==> src/rtl/point_cloud_writer_pkg.sv <==
// Shared definitions for the point-cloud writer: ZBT0 word layout and FSM encoding.
package point_cloud_writer_pkg;

  localparam int ZBT_W   = 36;
  localparam int FIELD_W = 10;
  localparam int X_LSB   = 20;
  localparam int Y_LSB   = 10;
  localparam int Z_LSB   = 0;
  localparam int PT_W    = 3 * FIELD_W;

  typedef enum logic [1:0] {
    ST_IDLE   = 2'd0,
    ST_ACTIVE = 2'd1,
    ST_DRAIN  = 2'd2,
    ST_FULL   = 2'd3
  } wr_state_e;

  function automatic logic [ZBT_W-1:0] pack_point(input logic [FIELD_W-1:0] x,
                                                  input logic [FIELD_W-1:0] y,
                                                  input logic [FIELD_W-1:0] z);
    logic [ZBT_W-1:0] word;
    word                    = '0;
    word[X_LSB +: FIELD_W]  = x;
    word[Y_LSB +: FIELD_W]  = y;
    word[Z_LSB +: FIELD_W]  = z;
    return word;
  endfunction

endpackage

==> src/rtl/point_cloud_writer_fifo.sv <==
// Synchronous point buffer with registered full/empty flags and a flush that
// overrides any push or pop in the same cycle.
module point_fifo
  import point_cloud_writer_pkg::*;
#(
  parameter int WIDTH = PT_W,
  parameter int DEPTH = 16
) (
  input  logic                     clk,
  input  logic                     rst_n,
  input  logic                     flush,
  input  logic                     push,
  input  logic                     pop,
  input  logic [WIDTH-1:0]         wdata,
  output logic [WIDTH-1:0]         rdata,
  output logic                     full,
  output logic                     empty,
  output logic [$clog2(DEPTH):0]   count
);

  localparam int PTR_W = $clog2(DEPTH);

  logic [WIDTH-1:0] mem_q [DEPTH];
  logic [PTR_W-1:0] rd_ptr_q, rd_ptr_d;
  logic [PTR_W-1:0] wr_ptr_q, wr_ptr_d;
  logic [PTR_W:0]   count_q, count_d;
  logic             full_q, full_d;
  logic             empty_q, empty_d;
  logic             push_en;
  logic             pop_en;

  assign push_en = push & ~full_q & ~flush;
  assign pop_en  = pop & ~empty_q & ~flush;

  // pointer/occupancy next-state
  always_comb begin
    rd_ptr_d = rd_ptr_q;
    wr_ptr_d = wr_ptr_q;
    count_d  = count_q;
    if (flush) begin
      rd_ptr_d = '0;
      wr_ptr_d = '0;
      count_d  = '0;
    end else begin
      if (push_en) begin
        wr_ptr_d = wr_ptr_q + PTR_W'(1);
      end else begin
        wr_ptr_d = wr_ptr_q;
      end
      if (pop_en) begin
        rd_ptr_d = rd_ptr_q + PTR_W'(1);
      end else begin
        rd_ptr_d = rd_ptr_q;
      end
      case ({push_en, pop_en})
        2'b10:   count_d = count_q + (PTR_W+1)'(1);
        2'b01:   count_d = count_q - (PTR_W+1)'(1);
        default: count_d = count_q;
      endcase
    end
    full_d  = (count_d == (PTR_W+1)'(DEPTH));
    empty_d = (count_d == '0);
  end

  // control state registers
  always_ff @(posedge clk or negedge rst_n) begin
    if (!rst_n) begin
      rd_ptr_q <= '0;
      wr_ptr_q <= '0;
      count_q  <= '0;
      full_q   <= 1'b0;
      empty_q  <= 1'b1;
    end else begin
      rd_ptr_q <= rd_ptr_d;
      wr_ptr_q <= wr_ptr_d;
      count_q  <= count_d;
      full_q   <= full_d;
      empty_q  <= empty_d;
    end
  end

  // storage array, no reset so it maps onto plain RAM/flops
  always_ff @(posedge clk) begin
    if (push_en) begin
      mem_q[wr_ptr_q] <= wdata;
    end
  end

  assign rdata = mem_q[rd_ptr_q];
  assign full  = full_q;
  assign empty = empty_q;
  assign count = count_q;

endmodule

==> src/rtl/point_cloud_writer.sv <==
// Scan-point writer: buffers (x,y,z) points and packs them into sequential ZBT0
// words, publishing the last written index as the renderer's wrap limit.
module point_cloud_writer
  import point_cloud_writer_pkg::*;
#(
  parameter int ADDR_W     = 19,
  parameter int COORD_W    = 10,
  parameter int FIFO_DEPTH = 16
) (
  input  logic                clk,
  input  logic                rst_n,
  input  logic                scan_start,
  input  logic                scan_done,
  input  logic                pt_valid,
  output logic                pt_ready,
  input  logic [COORD_W-1:0]  pt_x,
  input  logic [COORD_W-1:0]  pt_y,
  input  logic [COORD_W-1:0]  pt_z,
  input  logic                zbt_wr_grant,
  output logic [ADDR_W-1:0]   zbt0_write_addr,
  output logic [35:0]         zbt0_write_data,
  output logic                zbt0_we,
  output logic [ADDR_W-1:0]   max_zbt_addr,
  output logic [ADDR_W:0]     point_count,
  output logic                writer_active,
  output logic                overflow
);

  localparam int PT_BITS = 3 * COORD_W;
  localparam int CNT_W   = $clog2(FIFO_DEPTH) + 1;
  localparam logic [ADDR_W-1:0] LAST_ADDR = '1;

  wr_state_e          state_q, state_d;
  logic [ADDR_W-1:0]  wr_ptr_q, wr_ptr_d;
  logic [ADDR_W:0]    count_q, count_d;
  logic [ADDR_W-1:0]  max_q, max_d;
  logic               ovf_q, ovf_d;
  logic [ADDR_W-1:0]  addr_q, addr_d;
  logic [ZBT_W-1:0]   data_q, data_d;
  logic               we_q, we_d;
  logic               active_q, active_d;

  logic               fifo_push;
  logic               fifo_pop;
  logic               fifo_flush;
  logic               fifo_full;
  logic               fifo_empty;
  logic [PT_BITS-1:0] fifo_wdata;
  logic [PT_BITS-1:0] fifo_rdata;
  logic [CNT_W-1:0]   fifo_count;
  logic               grant_write;
  logic [ADDR_W-1:0]  publish_idx;

  point_fifo #(
    .WIDTH (PT_BITS),
    .DEPTH (FIFO_DEPTH)
  ) u_fifo (
    .clk   (clk),
    .rst_n (rst_n),
    .flush (fifo_flush),
    .push  (fifo_push),
    .pop   (fifo_pop),
    .wdata (fifo_wdata),
    .rdata (fifo_rdata),
    .full  (fifo_full),
    .empty (fifo_empty),
    .count (fifo_count)
  );

  // ready comes only from registered state and the registered full flag
  always_comb begin
    pt_ready = 1'b0;
    case (state_q)
      ST_ACTIVE: pt_ready = ~fifo_full;
      ST_FULL:   pt_ready = 1'b1;
      default:   pt_ready = 1'b0;
    endcase
  end

  assign fifo_wdata  = {pt_x, pt_y, pt_z};
  assign fifo_push   = pt_valid & pt_ready & ~fifo_flush;
  assign grant_write = ((state_q == ST_ACTIVE) || (state_q == ST_DRAIN)) &&
                       !fifo_empty && zbt_wr_grant;
  assign publish_idx = (count_q == '0) ? '0 : (count_q[ADDR_W-1:0] - ADDR_W'(1));

  // scan FSM, write port and publish logic
  always_comb begin
    state_d    = state_q;
    wr_ptr_d   = wr_ptr_q;
    count_d    = count_q;
    max_d      = max_q;
    ovf_d      = ovf_q;
    addr_d     = addr_q;
    data_d     = data_q;
    we_d       = 1'b0;
    fifo_pop   = 1'b0;
    fifo_flush = 1'b0;
    if (scan_start) begin
      state_d    = ST_ACTIVE;
      wr_ptr_d   = '0;
      count_d    = '0;
      ovf_d      = 1'b0;
      fifo_flush = 1'b1;
    end else begin
      case (state_q)
        ST_ACTIVE, ST_DRAIN: begin
          if (grant_write) begin
            fifo_pop = 1'b1;
            we_d     = 1'b1;
            addr_d   = wr_ptr_q;
            data_d   = pack_point(fifo_rdata[2*COORD_W +: COORD_W],
                                  fifo_rdata[COORD_W +: COORD_W],
                                  fifo_rdata[0 +: COORD_W]);
            wr_ptr_d = wr_ptr_q + ADDR_W'(1);
            count_d  = count_q + (ADDR_W+1)'(1);
          end else begin
            we_d = 1'b0;
          end
          // last slot written: the scan cannot continue without wrapping onto index 0
          if (grant_write && (wr_ptr_q == LAST_ADDR)) begin
            if ((state_q == ST_DRAIN) || scan_done) begin
              state_d    = ST_IDLE;
              max_d      = LAST_ADDR;
              fifo_flush = 1'b1;
              ovf_d      = ovf_q | (fifo_count > CNT_W'(1)) | (pt_valid & pt_ready);
            end else begin
              state_d = ST_FULL;
              ovf_d   = 1'b1;
            end
          end else if ((state_q == ST_ACTIVE) && scan_done) begin
            state_d = ST_DRAIN;
          end else if ((state_q == ST_DRAIN) && fifo_empty) begin
            state_d = ST_IDLE;
            max_d   = publish_idx;
          end else begin
            state_d = state_q;
          end
        end
        ST_FULL: begin
          fifo_flush = 1'b1;
          if (scan_done) begin
            state_d = ST_IDLE;
            max_d   = LAST_ADDR;
          end else begin
            state_d = ST_FULL;
          end
        end
        ST_IDLE: state_d = ST_IDLE;
        default: state_d = ST_IDLE;
      endcase
    end
    active_d = (state_d != ST_IDLE);
  end

  // state and output registers
  always_ff @(posedge clk or negedge rst_n) begin
    if (!rst_n) begin
      state_q  <= ST_IDLE;
      wr_ptr_q <= '0;
      count_q  <= '0;
      max_q    <= '0;
      ovf_q    <= 1'b0;
      addr_q   <= '0;
      data_q   <= '0;
      we_q     <= 1'b0;
      active_q <= 1'b0;
    end else begin
      state_q  <= state_d;
      wr_ptr_q <= wr_ptr_d;
      count_q  <= count_d;
      max_q    <= max_d;
      ovf_q    <= ovf_d;
      addr_q   <= addr_d;
      data_q   <= data_d;
      we_q     <= we_d;
      active_q <= active_d;
    end
  end

  assign zbt0_write_addr = addr_q;
  assign zbt0_write_data = data_q;
  assign zbt0_we         = we_q;
  assign max_zbt_addr    = max_q;
  assign point_count     = count_q;
  assign writer_active   = active_q;
  assign overflow        = ovf_q;

endmodule
==> config.mk <==
export PLATFORM = ihp-sg13g2
export DESIGN_NAME = point_cloud_writer
export DESIGN_NICKNAME = d
export VERILOG_FILES = /design/src/rtl/point_cloud_writer_pkg.sv /design/src/rtl/point_cloud_writer_fifo.sv /design/src/rtl/point_cloud_writer.sv
export SDC_FILE = /design/constraint.sdc
export NUM_CORES = 1
export LEC_CHECK = 0
export ABC_AREA = 1
export BUFFER_PORTS_ARGS = -buffer_cell sg13g2_buf_2
export CORE_MARGIN = 22
export CORE_UTILIZATION = 35
export CTS_CLUSTER_DIAMETER = 200
export DETAILED_ROUTE_END_ITERATION = 10
export PLACE_DENSITY = 0.51
export SYNTH_ARGS = -nofsm -noshare
export SYNTH_HDL_FRONTEND = slang
export SYNTH_SLANG_ARGS = --single-unit
==> constraint.sdc <==
create_clock -name clk -period 4.86 [get_ports clk]
set_input_delay 0.243 -clock clk [delete_from_list [all_inputs] [get_ports clk]]
set_output_delay 0.243 -clock clk [all_outputs]
set_load 0.01 [all_outputs]
==> results of run 1 <==
-- logic make-up after synthesis --
kind of cell	after synthesis	synth area share [%]
XOR/XNOR	17	0.462
flip-flops	607	55.7
buffers and inverters	482	9.06
multiplexers	9	0.306
AO/OA/AOI/OAI	910	15.8
AND/OR/NAND/NOR	1163	18.7
other	2	0.0272
-- per-stage QoR --
| step | hold slack (ns) | instances | power [mW] | utilization, % |
|---|---|---|---|---|
| global placement | 0.275 | 3884 | 9.17 | 37.5 |
| global route | 0.0246 | 3991 | 14.0 | 40.5 |
| finish | 0.108 | 3991 | 13.6 | 40.5 |
| CTS | 0.00867 | 3986 | 13.6 | 40.5 |
| floorplan | 0.264 | 3674 | 8.50 | - |
| detailed placement | 0.279 | 3884 | 9.17 | 37.5 |
-- per-layer routing --
layer   track usage (%)  part of all wire [%]  up-vias
Metal3             14.7                    48      170
Metal4          0.00662                  0.96        0
Metal1                -                     -    12172
Metal2             18.9                    51    10658
Metal5                0                     0        -
-- how the worst min path moves through the flow --
stage | cells past startpoint | from | slack (ns) | endpoint
global route | 3 | pt_z[5] | 0.02 | u_fifo.mem_q[13][5]
CTS | 3 | pt_z[0] | 0.009 | u_fifo.mem_q[14][0]
floorplan | 2 | u_fifo.mem_q[12][11] | 0.26 | u_fifo.mem_q[12][11]
detailed placement | 2 | u_fifo.mem_q[1][5] | 0.28 | u_fifo.mem_q[1][5]
global placement | 2 | u_fifo.mem_q[4][3] | 0.28 | u_fifo.mem_q[4][3]
finish | 3 | pt_y[2] | 0.11 | u_fifo.mem_q[9][12]
-- placed cells by master, fill, tap and decap left out --
master,count
nor2_2,10
a21o_1,28
tielo,6
buf_16,97
a22oi_1,23
xor2_1,2
and3_1,2
nand2_2,212
nor2_1,166
tiehi,480
buf_2,128
o21ai_1,651
dlygate4sd3_1,9
nand3b_1,5
nor3_2,5
nor3_1,36
nor4_1,26
dfrbpq_1,607
nand2b_1,49
nand2_1,485
a21oi_2,1
and2_1,4
nand4_1,23
nand3_1,131
nor2b_1,3
or4_1,4
buf_1,365
mux2_1,9
a221oi_1,9
xnor2_1,15
a21oi_1,198
inv_1,197
inv_2,3
nor4_2,2
-- where the power goes --
part | total (mW) | internal (mW) | switching [mW]
Sequential | 7.62 | 7.44 | 0.177
Clock | 4.45 | 2.90 | 1.55
Combinational | 1.48 | 0.542 | 0.941
Total | 13.6 | 10.9 | 2.67
-- cell type report --
| class | instances | area [sq um] |
|---|---|---|
| clock buffers | 97 | 4400 |
| clock inverters | 1 | 5.44 |
| fillers | 9533 | 90400 |
| inverters | 199 | 1090 |
| multi-input cells | 2099 | 18800 |
| flip-flops and latches | 607 | 29700 |
| tie cells | 486 | 3530 |
| repair buffers | 502 | 3960 |
-- state kept, by name (all words and copies together), names as in the netlist --
register / cells
max_zbt_addr: 19
overflow: 1
point_count: 20
state_q: 2
u_fifo.count: 5
u_fifo.empty: 1
u_fifo.full: 1
u_fifo.mem_q: 480
u_fifo.rd_ptr_q: 4
u_fifo.wr_ptr_q: 4
wr_ptr_q: 19
writer_active: 1
zbt0_we: 1
zbt0_write_addr: 19
zbt0_write_data: 30
-- worst register-to-register path: cells and delay by family (launching register included) --
| kind | cells | stage delay, ns |
|---|---|---|
| flip-flops | 1 | 0.21 |
| AND/OR/NAND/NOR | 15 | 2.21 |
| AO/OA/AOI/OAI | 1 | 0.05 |
| buffers and inverters | 3 | 0.77 |
==> results.py, run 1 <==
metrics = {
    "worst_setup_path": {
        "path_class": "register to register",
        "cpMaxStageDelayCell": "nand4_1",
        "reg2reg_to": "u_fifo.mem_q[10][24]",
        "cp.arrival_ns": 3.58,
        "endpoint_kind": "register",
        "crit_chain": "nand2_2, nor3_2, nand4_1, nor3_2, nand3_1, nor3_2, nand3_1, nor3_2, nand3_1, nand2_2, nor2_2, nand2_2, nor2_2, nand2_2, buf_1, buf_1, buf_1, nand2_2, o21ai_1",
        "path_buf_inv": 3,
        "path_max_fanout": 8,
        "r2r.worst_path.cells": 19,
        "crit_end": "u_fifo.mem_q[10][24]",
        "startpoint": "wr_ptr_q[0]",
        "rr_startpoint": "wr_ptr_q[0]",
        "path_common_cell": "nand2_2",
        "start_kind": "register",
        "slowest_delay_ns": 0.32,
        "cp_top_family": "simple AND/OR/NAND/NOR gates",
        "required_ns": 5.07,
        "reg2reg_slack_ns": 1.49,
        "worst-path-stages": 19,
    },
    "sta": {
        "fin_setup_tns_ns": 0,
        "slew_headroom_pct": 73.9,
        "hold_viol_final": 0,
        "fin_ws_ns": 1.49,
        "min_period_over_period_pct": 69.4,
        "worst_slew_pin_slew_ns": 0.655,
        "slew_violations": 0,
        "timing.fmax_ghz": 0.297,
        "drv_fanout": 1,
        "rsz0062_at_grt": "no",
        "setup_viol": 0,
        "period_needed_ns": 3.37,
        "fin_worst_skew_ns": 0.0413,
    },
    "drt": {
        "wl_metal4_mm": 1.17,
        "vias": 23000,
        "drc": 0,
        "wire_per_inst_microns": 30.7,
        "vias_per_cell": 5.76,
        "drt-initial-drc-count": 878,
        "wl_metal3_mm": 59.3,
        "routedLengthmetal2_mm": 61.9,
        "wl_mm": 122,
        "antenna_left": 0,
        "drtPass1Iterations": 4,
    },
    "clock_network": {
        "h-tree-depth": 4,
        "postCtsHoldBufs": 4,
        "cts-root-buf": "buf_16",
        "cts_buffer_depth": 3,
        "cts_resized": 0,
        "cts_made_buffers": 93,
        "clock_sink_count": 607,
        "cts_setup_buffers": 0,
        "cts_tree": "built",
        "clk-insertion-delay-late_ns": 0.36,
        "clk_pin_slew_worst_paths_ns": 0.02,
    },
    "synth": {
        "synth_top_flop_cell": "dfrbpq_1",
        "synth_top_cell_area_share_pct": 55.7,
        "yosysUniqueCellTypes": 35,
        "netlist_area_sq_um": 53400,
        "synth.most_common_cell": "o21ai_1",
        "synth_common_cells": "o21ai_1 (651), dfrbpq_1 (607), nand2_1 (485), nand2_2 (212), a21oi_1 (198)",
        "synth-seq-cells": 607,
        "synth_warnings": 1,
        "ys_top_cells_by_area": "dfrbpq_1 (56%), o21ai_1 (11%), nand2_1 (6.6%), nand2_2 (4.3%), a21oi_1 (3.4%)",
        "synth-seq-area-share_pct": 55.7,
        "syn_inst": 3190,
        "synth_top_area_cell": "dfrbpq_1",
        "synth.avg_cell_area_sq_um": 16.7,
    },
    "placed_design": {
        "gp_congestion": 0.498,
        "dp_hpwl_mm": 92.2,
        "place_area_sq_um": 57000,
        "port_buffers": 127,
        "place_ws_ns": 1.51,
    },
    "outcome": {
        "outcome": "finished with violations",
        "violations": "max-fanout violations",
    },
    "floorplanning": {
        "core_sq_um": 152000,
        "start_util_pct": 35.2,
        "rows": 103,
        "die_area_sq_um": 189000,
        "ios": 134,
        "die_w_microns": 435,
        "taps": 0,
        "dieHeight_microns": 435,
    },
    "worst_hold_path": {
        "hold_path.class": "primary input to register",
    },
    "finish": {
        "fin_area_sq_um": 61500,
        "drive_above_1_share_pct": 11.5,
        "nNetsFinal": 4024,
        "diodes": 0,
        "synthToLayoutAreaGrowth_pct": 15.2,
    },
    "power_and_ir_drop": {
        "power_density_nw_per_um2": 220,
        "p_leak_nw": 5910,
        "peakVddDrop_v": 0.00889,
    },
    "global_route": {
        "gr-usage-all-layers_pct": 8.33,
        "grt_pass1_wl_mm": 180,
        "grt-ovfl-total": 0,
        "antenna_found_initial": 0,
        "grt_pass1_vias": 23791,
        "grt_max_degree": 17,
    },
    "run": {
        "max_cap_viol_count": 0,
    },
}
No activity file was read; power rests on OpenSTA's default activity.
==> inputs of run 2 (changes only) <==
PLACE_DENSITY = 0.53   (was 0.51)
clock period = 2.75 ns   (was 4.86 ns; I/O delays follow)
==> run 2 against run 1 <==
  * The run still ends with max-fanout violations unresolved
  * Via count increased by 2.0%
  * Critical path type unchanged
  * Worst setup slack worse by 1.3 ns
  * Register-to-register slack got worse by 1.3 ns
  * Final cell count increased by 2.9%
  * Flip-flop and latch count did not move
  * Global-route usage about the same
  * Clock skew decreased by 0.031 ns
  * Fmax increased by 29%
  * Final area up 3.0%
  * Non-clock buffer count grew 117
  * Worst hold slack got worse by 0.047 ns
  * Largest power group unchanged
==> results.py, run 2 (synthesis gave the netlist of run 1 again) <==
metrics = {
    "sta": {
        "slew_headroom_pct": 82.3,
        "holdWs_ns": 0.0607,
        "drv_fanout": 1,
        "slew_violations": 0,
        "fin_worst_skew_ns": 0.00999,
        "min_period_over_period_pct": 94.7,
        "timing.fmax_ghz": 0.384,
        "hold_viol_final": 0,
        "setup_viol": 0,
        "period_needed_ns": 2.60,
        "worst_slew_pin_slew_ns": 0.443,
    },
    "global_route": {
        "antenna_found_initial": 0,
        "grt_pass1_wl_mm": 180,
        "grt-ovfl-total": 0,
        "grt_pass1_vias": 24147,
        "gr-usage-all-layers_pct": 8.28,
        "grt_max_degree": 17,
    },
    "drt": {
        "wl_mm": 122,
        "wire_per_inst_microns": 29.7,
        "drc": 0,
        "antenna_left": 0,
        "vias_per_cell": 5.71,
        "drtPass1Iterations": 5,
        "vias": 23449,
        "drt-initial-drc-count": 1079,
    },
    "floorplanning": {
        "dieHeight_microns": 435,
        "core_sq_um": 152000,
        "ios": 134,
        "die_w_microns": 435,
        "taps": 0,
        "rows": 103,
        "die_area_sq_um": 189000,
        "start_util_pct": 35.2,
    },
    "clock_network": {
        "cts-root-buf": "buf_16",
        "clock_sink_count": 607,
        "h-tree-depth": 4,
        "clk_pin_slew_worst_paths_ns": 0.02,
        "cts_made_buffers": 93,
        "cts_tree": "built",
        "cts_buffer_depth": 3,
        "clk-insertion-delay-late_ns": 0.34,
    },
    "placed_design": {
        "dp_cells": 3943,
        "gp_congestion": 0.492,
        "port_buffers": 127,
        "dp_hpwl_mm": 91.6,
    },
    "finish": {
        "final_cell_mix": "o21ai_1 (651), dfrbpq_1 (607), nand2_1 (480), tiehi (480), buf_1 (339)",
        "final_common_cell": "o21ai_1",
        "diodes": 0,
        "fillers": 9468,
        "synthToLayoutAreaGrowth_pct": 18.6,
        "top_register": "u_fifo.mem_q",
        "nNetsFinal": 4141,
        "largest_reg_flops": 480,
        "fin_cells": 4108,
        "utilization_pct": 41.7,
        "drive_above_1_share_pct": 14.6,
    },
    "power_and_ir_drop": {
        "p_leak_nw": 5820,
        "peakVddDrop_v": 0.0102,
        "power_density_nw_per_um2": 379,
    },
    "outcome": {
        "outcome": "finished with violations",
        "violations": "max-fanout violations",
    },
    "worst_setup_path": {
        "reg2reg_slack_ns": 0.15,
        "startpoint": "wr_ptr_q[0]",
        "path_max_fanout": 8,
        "start_kind": "register",
        "rr_startpoint": "wr_ptr_q[0]",
        "path_class": "register to register",
        "cp.arrival_ns": 2.81,
        "endpoint_kind": "register",
        "required_ns": 2.95,
    },
    "run": {
        "max_cap_viol_count": 0,
    },
    "worst_hold_path": {
        "hp-start": "pt_z[9]",
        "hold_path.class": "primary input to register",
    },
}
==> run 2: cell types whose count changed in the layout (fill, tap and decap cells not counted), moves of 5 or more <==
cell	delta
buf_4	+20
nand2_1	-5
dlygate4sd3_1	+8
buf_1	-26
nand2_2	+5
buf_8	+33
buf_2	+81
==> run 2: through the flow <==
step	worst slack, ns	cell area, sq um	power, mW	TNS (ns)
final	0.146	63400	24.0	0
after detailed placement	-0.0163	58000	16.2	-0.0303
after global routing	-0.0768	63400	24.8	-5.20
after floorplan	0.639	56900	15.0	0
after CTS	0.00619	62600	24.1	0
after global placement	0.138	57900	16.2	0
==> run 2: timing repair <==
| item | in CTS | in global routing |
|---|---|---|
| setup buffers | 0 | 50 |
| resized for setup | 1 | 55 |
| setup endpoints to repair | 2 | 443 |
| pin swaps | 0 | 13 |
| hold buffers | 15 | 2 |
| cloned | 0 | 0 |
| endpoints found under the hold margin | 26 | 2 |
==> run 2: final timing paths <==
check / end / cells after the start
setup / recovery: u_fifo.mem_q[14][21] / 19
hold / removal: u_fifo.mem_q[8][9] / 3
setup reg to reg: u_fifo.mem_q[14][21] / 19
hold reg to reg: u_fifo.mem_q[4][5] / 2
max in group asynchronous: zbt0_write_data[28] / 5
min in group asynchronous: max_zbt_addr[10] / 2
==> run 2: layout make-up <==
| class | count | area [sq um] | area share (%) |
|---|---|---|---|
| clock buffer | 97 | 4400 | 6.94 |
| clock inverter | 1 | 5.44 | 0.00859 |
| inverter | 199 | 1090 | 1.72 |
| multi-input combinational | 2099 | 18900 | 29.8 |
| sequential | 607 | 29700 | 46.9 |
| tie | 486 | 3530 | 5.57 |
| timing repair buffer | 619 | 5750 | 9.07 |
==> run 2: power breakdown <==
group	internal, mW	total (mW)	switching [mW]
registers	13.1	13.4	0.304
clock network	5.12	7.88	2.75
logic	1.01	2.66	1.65
==> run 2: per-layer routing <==
metal	wire (microns)	GRT usage [%]	vias up
Metal5	11	0	-
Metal4	2110	0.0750	4
Metal3	57700	14.4	293
Metal2	62100	19.1	10741
Metal1	-	-	12411
==> run 2: critical path, cell delays in order, from the launching register on <==
cell	delay [ns]
dfrbpq_1	0.20
nand2_2	0.09
nor3_2	0.13
nand4_1	0.20
nor3_2	0.19
nand3_1	0.15
nor3_2	0.14
nand3_1	0.12
buf_4	0.11
nor3_2	0.11
nand3_1	0.15
nand2_2	0.12
nor2_2	0.10
nand2_2	0.07
nor2_2	0.06
nand2_2	0.10
buf_8	0.12
buf_1	0.18
nand2_2	0.07
o21ai_1	0.05
==> inputs of run 3 (changes only) <==
==> constraint.sdc (replaced) <==
create_clock -name clk -period 2.75 [get_ports clk]
set_input_delay 0.275 -clock clk [delete_from_list [all_inputs] [get_ports clk]]
set_output_delay 0.275 -clock clk [all_outputs]
set_load 0.01 [all_outputs]
==> run 3 against run 2 <==
  * The run still ends with max-fanout violations unresolved
  * Via count is 0.17% higher
  * Clock-buffer cell count stayed put
  * Sequential share of layout area is 0.37 points higher
  * Power is 0.31% lower
  * Worst hold slack better by 0.060 ns
  * Final area is 0.77% lower
  * Flip-flop and latch count stayed put
  * First-iteration DRC count is 13% lower
  * Critical path depth stayed put
  * Final cell count is 0.39% lower
  * Global-route usage hardly changed
  * Critical endpoint is now u_fifo.mem_q[11][10]
==> results.py, run 3 (synthesis gave the netlist of run 1 again) <==
metrics = {
    "clock_network": {
        "h-tree-depth": 4,
        "postCtsHoldBufs": 0,
        "cts_tree": "built",
        "cts_made_buffers": 93,
        "clk_pin_slew_worst_paths_ns": 0.03,
        "clk-insertion-delay-late_ns": 0.35,
        "cts_buffer_depth": 3,
        "cts-root-buf": "buf_16",
        "clock_sink_count": 607,
    },
    "power_and_ir_drop": {
        "peakVddDrop_v": 0.0162,
        "p_leak_nw": 5860,
        "p_total_mw": 23.9,
        "power_density_nw_per_um2": 380,
    },
    "worst_setup_path": {
        "worst-path-stages": 19,
        "cpMaxStageDelayCell": "nor3_2",
        "r2r.worst_path.cells": 19,
        "required_ns": 2.96,
        "cp.arrival_ns": 2.76,
        "crit_end": "u_fifo.mem_q[11][10]",
        "reg2reg_slack_ns": 0.20,
        "reg2reg_to": "u_fifo.mem_q[11][10]",
        "crit_chain": "nand2_2, nor3_2, nand4_1, nor3_2, nand3_1, nor3_2, nand3_1, nor3_2, nand3_1, nand2_2, nor2_2, nand2_2, nor2_2, nand2_2, buf_8, buf_8, buf_2, nand2_2, o21ai_1",
        "path_buf_inv": 3,
        "path_class": "register to register",
        "slowest_delay_ns": 0.20,
        "path_max_fanout": 8,
        "path_common_cell": "nand2_2",
        "endpoint_kind": "register",
        "cp_top_family": "simple AND/OR/NAND/NOR gates",
        "rr_startpoint": "wr_ptr_q[0]",
        "start_kind": "register",
        "startpoint": "wr_ptr_q[0]",
    },
    "drt": {
        "wire_per_inst_microns": 29.7,
        "wl_metal3_mm": 58.0,
        "drt-initial-drc-count": 935,
        "wl_metal4_mm": 2.02,
        "drc": 0,
        "vias": 23489,
        "routedLengthmetal2_mm": 61.7,
        "vias_per_cell": 5.74,
        "drtPass1Iterations": 5,
        "antenna_left": 0,
        "wl_mm": 122,
    },
    "run": {
        "max_cap_viol_count": 0,
    },
    "sta": {
        "hold_viol_final": 0,
        "drv_fanout": 1,
        "worst_slew_pin_slew_ns": 0.470,
        "fin_worst_skew_ns": 0.0107,
        "fin_setup_tns_ns": 0,
        "rsz0062_at_grt": "yes",
        "slew_violations": 0,
        "period_needed_ns": 2.55,
        "slew_headroom_pct": 81.3,
        "setup_viol": 0,
        "timing.fmax_ghz": 0.392,
        "min_period_over_period_pct": 92.8,
    },
    "finish": {
        "fin_area_sq_um": 62900,
        "final_common_cell": "o21ai_1",
        "nNetsFinal": 4125,
        "synthToLayoutAreaGrowth_pct": 17.7,
        "diodes": 0,
        "final_cell_mix": "o21ai_1 (651), dfrbpq_1 (606), nand2_1 (481)",
        "largest_reg_flops": 480,
        "drive_above_1_share_pct": 14.2,
        "fin_cells": 4092,
        "top_register": "u_fifo.mem_q",
    },
    "outcome": {
        "violations": "max-fanout violations",
        "outcome": "finished with violations",
    },
    "floorplanning": {
        "ios": 134,
        "die_area_sq_um": 189000,
        "die_w_microns": 435,
        "start_util_pct": 35.2,
        "dieHeight_microns": 435,
        "rows": 103,
        "taps": 0,
        "core_sq_um": 152000,
    },
    "global_route": {
        "grt_pass1_wl_mm": 179,
        "grt-ovfl-total": 0,
        "gr-usage-all-layers_pct": 8.23,
        "grt_max_degree": 17,
        "antenna_found_initial": 0,
        "grt_pass1_vias": 23884,
    },
    "placed_design": {
        "gp_congestion": 0.491,
        "dp_hpwl_mm": 91.2,
        "place_area_sq_um": 57800,
        "port_buffers": 127,
        "dp_cells": 3946,
    },
    "worst_hold_path": {
        "hold_depth": 3,
        "hold_path.class": "primary input to register",
    },
}
run 3: cell types whose count changed in the layout (fill, tap and decap cells not counted), sizes merged:
cell         before  now
buf             699  700
dlygate4sd3      17    0
run 3: how the worst min path moves through the flow:
stage	startpoint	to
after floorplan	u_fifo.mem_q[12][11]	u_fifo.mem_q[12][11]
after global placement	u_fifo.mem_q[4][24]	u_fifo.mem_q[4][24]
after detailed placement	u_fifo.mem_q[4][25]	u_fifo.mem_q[4][25]
after CTS	scan_done	state_q[0]
after global routing	scan_done	state_q[0]
final	pt_x[0]	u_fifo.mem_q[12][20]
run 3: cell type report:
type	instances	area [sq um]
Inverter	199	1090
Tie cell	486	3530
Timing Repair Buffer	603	5280
Sequential cell	607	29700
Clock buffer	97	4400
Fill cell	9432	89100
Multi-Input combinational cell	2099	18800
Clock inverter	1	5.44
run 3: metrics by stage:
stage / worst slack [ns] / hold WS [ns] / utilization [%]
after floorplan: 0.639 / 0.264 / -
after global placement: 0.112 / 0.275 / 38.0
after detailed placement: 0.0446 / 0.279 / 38.0
after CTS: 0.0522 / 0.0421 / 41.0
after global routing: -0.0390 / 0.0431 / 41.4
final: 0.198 / 0.121 / 41.4
run 3: timing repair:
item                                    in CTS  in global routing
setup buffers                                5                 43
hold endpoints to repair                     0                  0
pin swaps                                    2                 14
endpoints found under the setup margin      11                392
gates cloned                                 0                  0
resized for setup                            1                 59
run 3: power breakdown:
part	switching, mW	internal [mW]
clock	2.71	5.12
sequential	0.301	13.1
combinational	1.65	0.977
total	4.66	19.2
run 3: routing by layer:
| metal | vias up | global-route usage (%) | share of wire [%] |
|---|---|---|---|
| Metal5 | - | 0 | 0 |
| Metal2 | 10804 | 18.9 | 51 |
| Metal1 | 12376 | - | - |
| Metal3 | 309 | 14.4 | 48 |
| Metal4 | 0 | 0.0375 | 1.7 |
run 3: worst reg2reg max path: stages, from the launching register on:
cell	delay, ns
dfrbpq_2	0.19
nand2_2	0.08
nor3_2	0.11
nand4_1	0.19
nor3_2	0.20
nand3_1	0.16
nor3_2	0.14
nand3_1	0.14
nor3_2	0.16
nand3_1	0.16
nand2_2	0.12
nor2_2	0.10
nand2_2	0.06
nor2_2	0.07
nand2_2	0.10
buf_8	0.10
buf_8	0.09
buf_2	0.15
nand2_2	0.06
o21ai_1	0.04
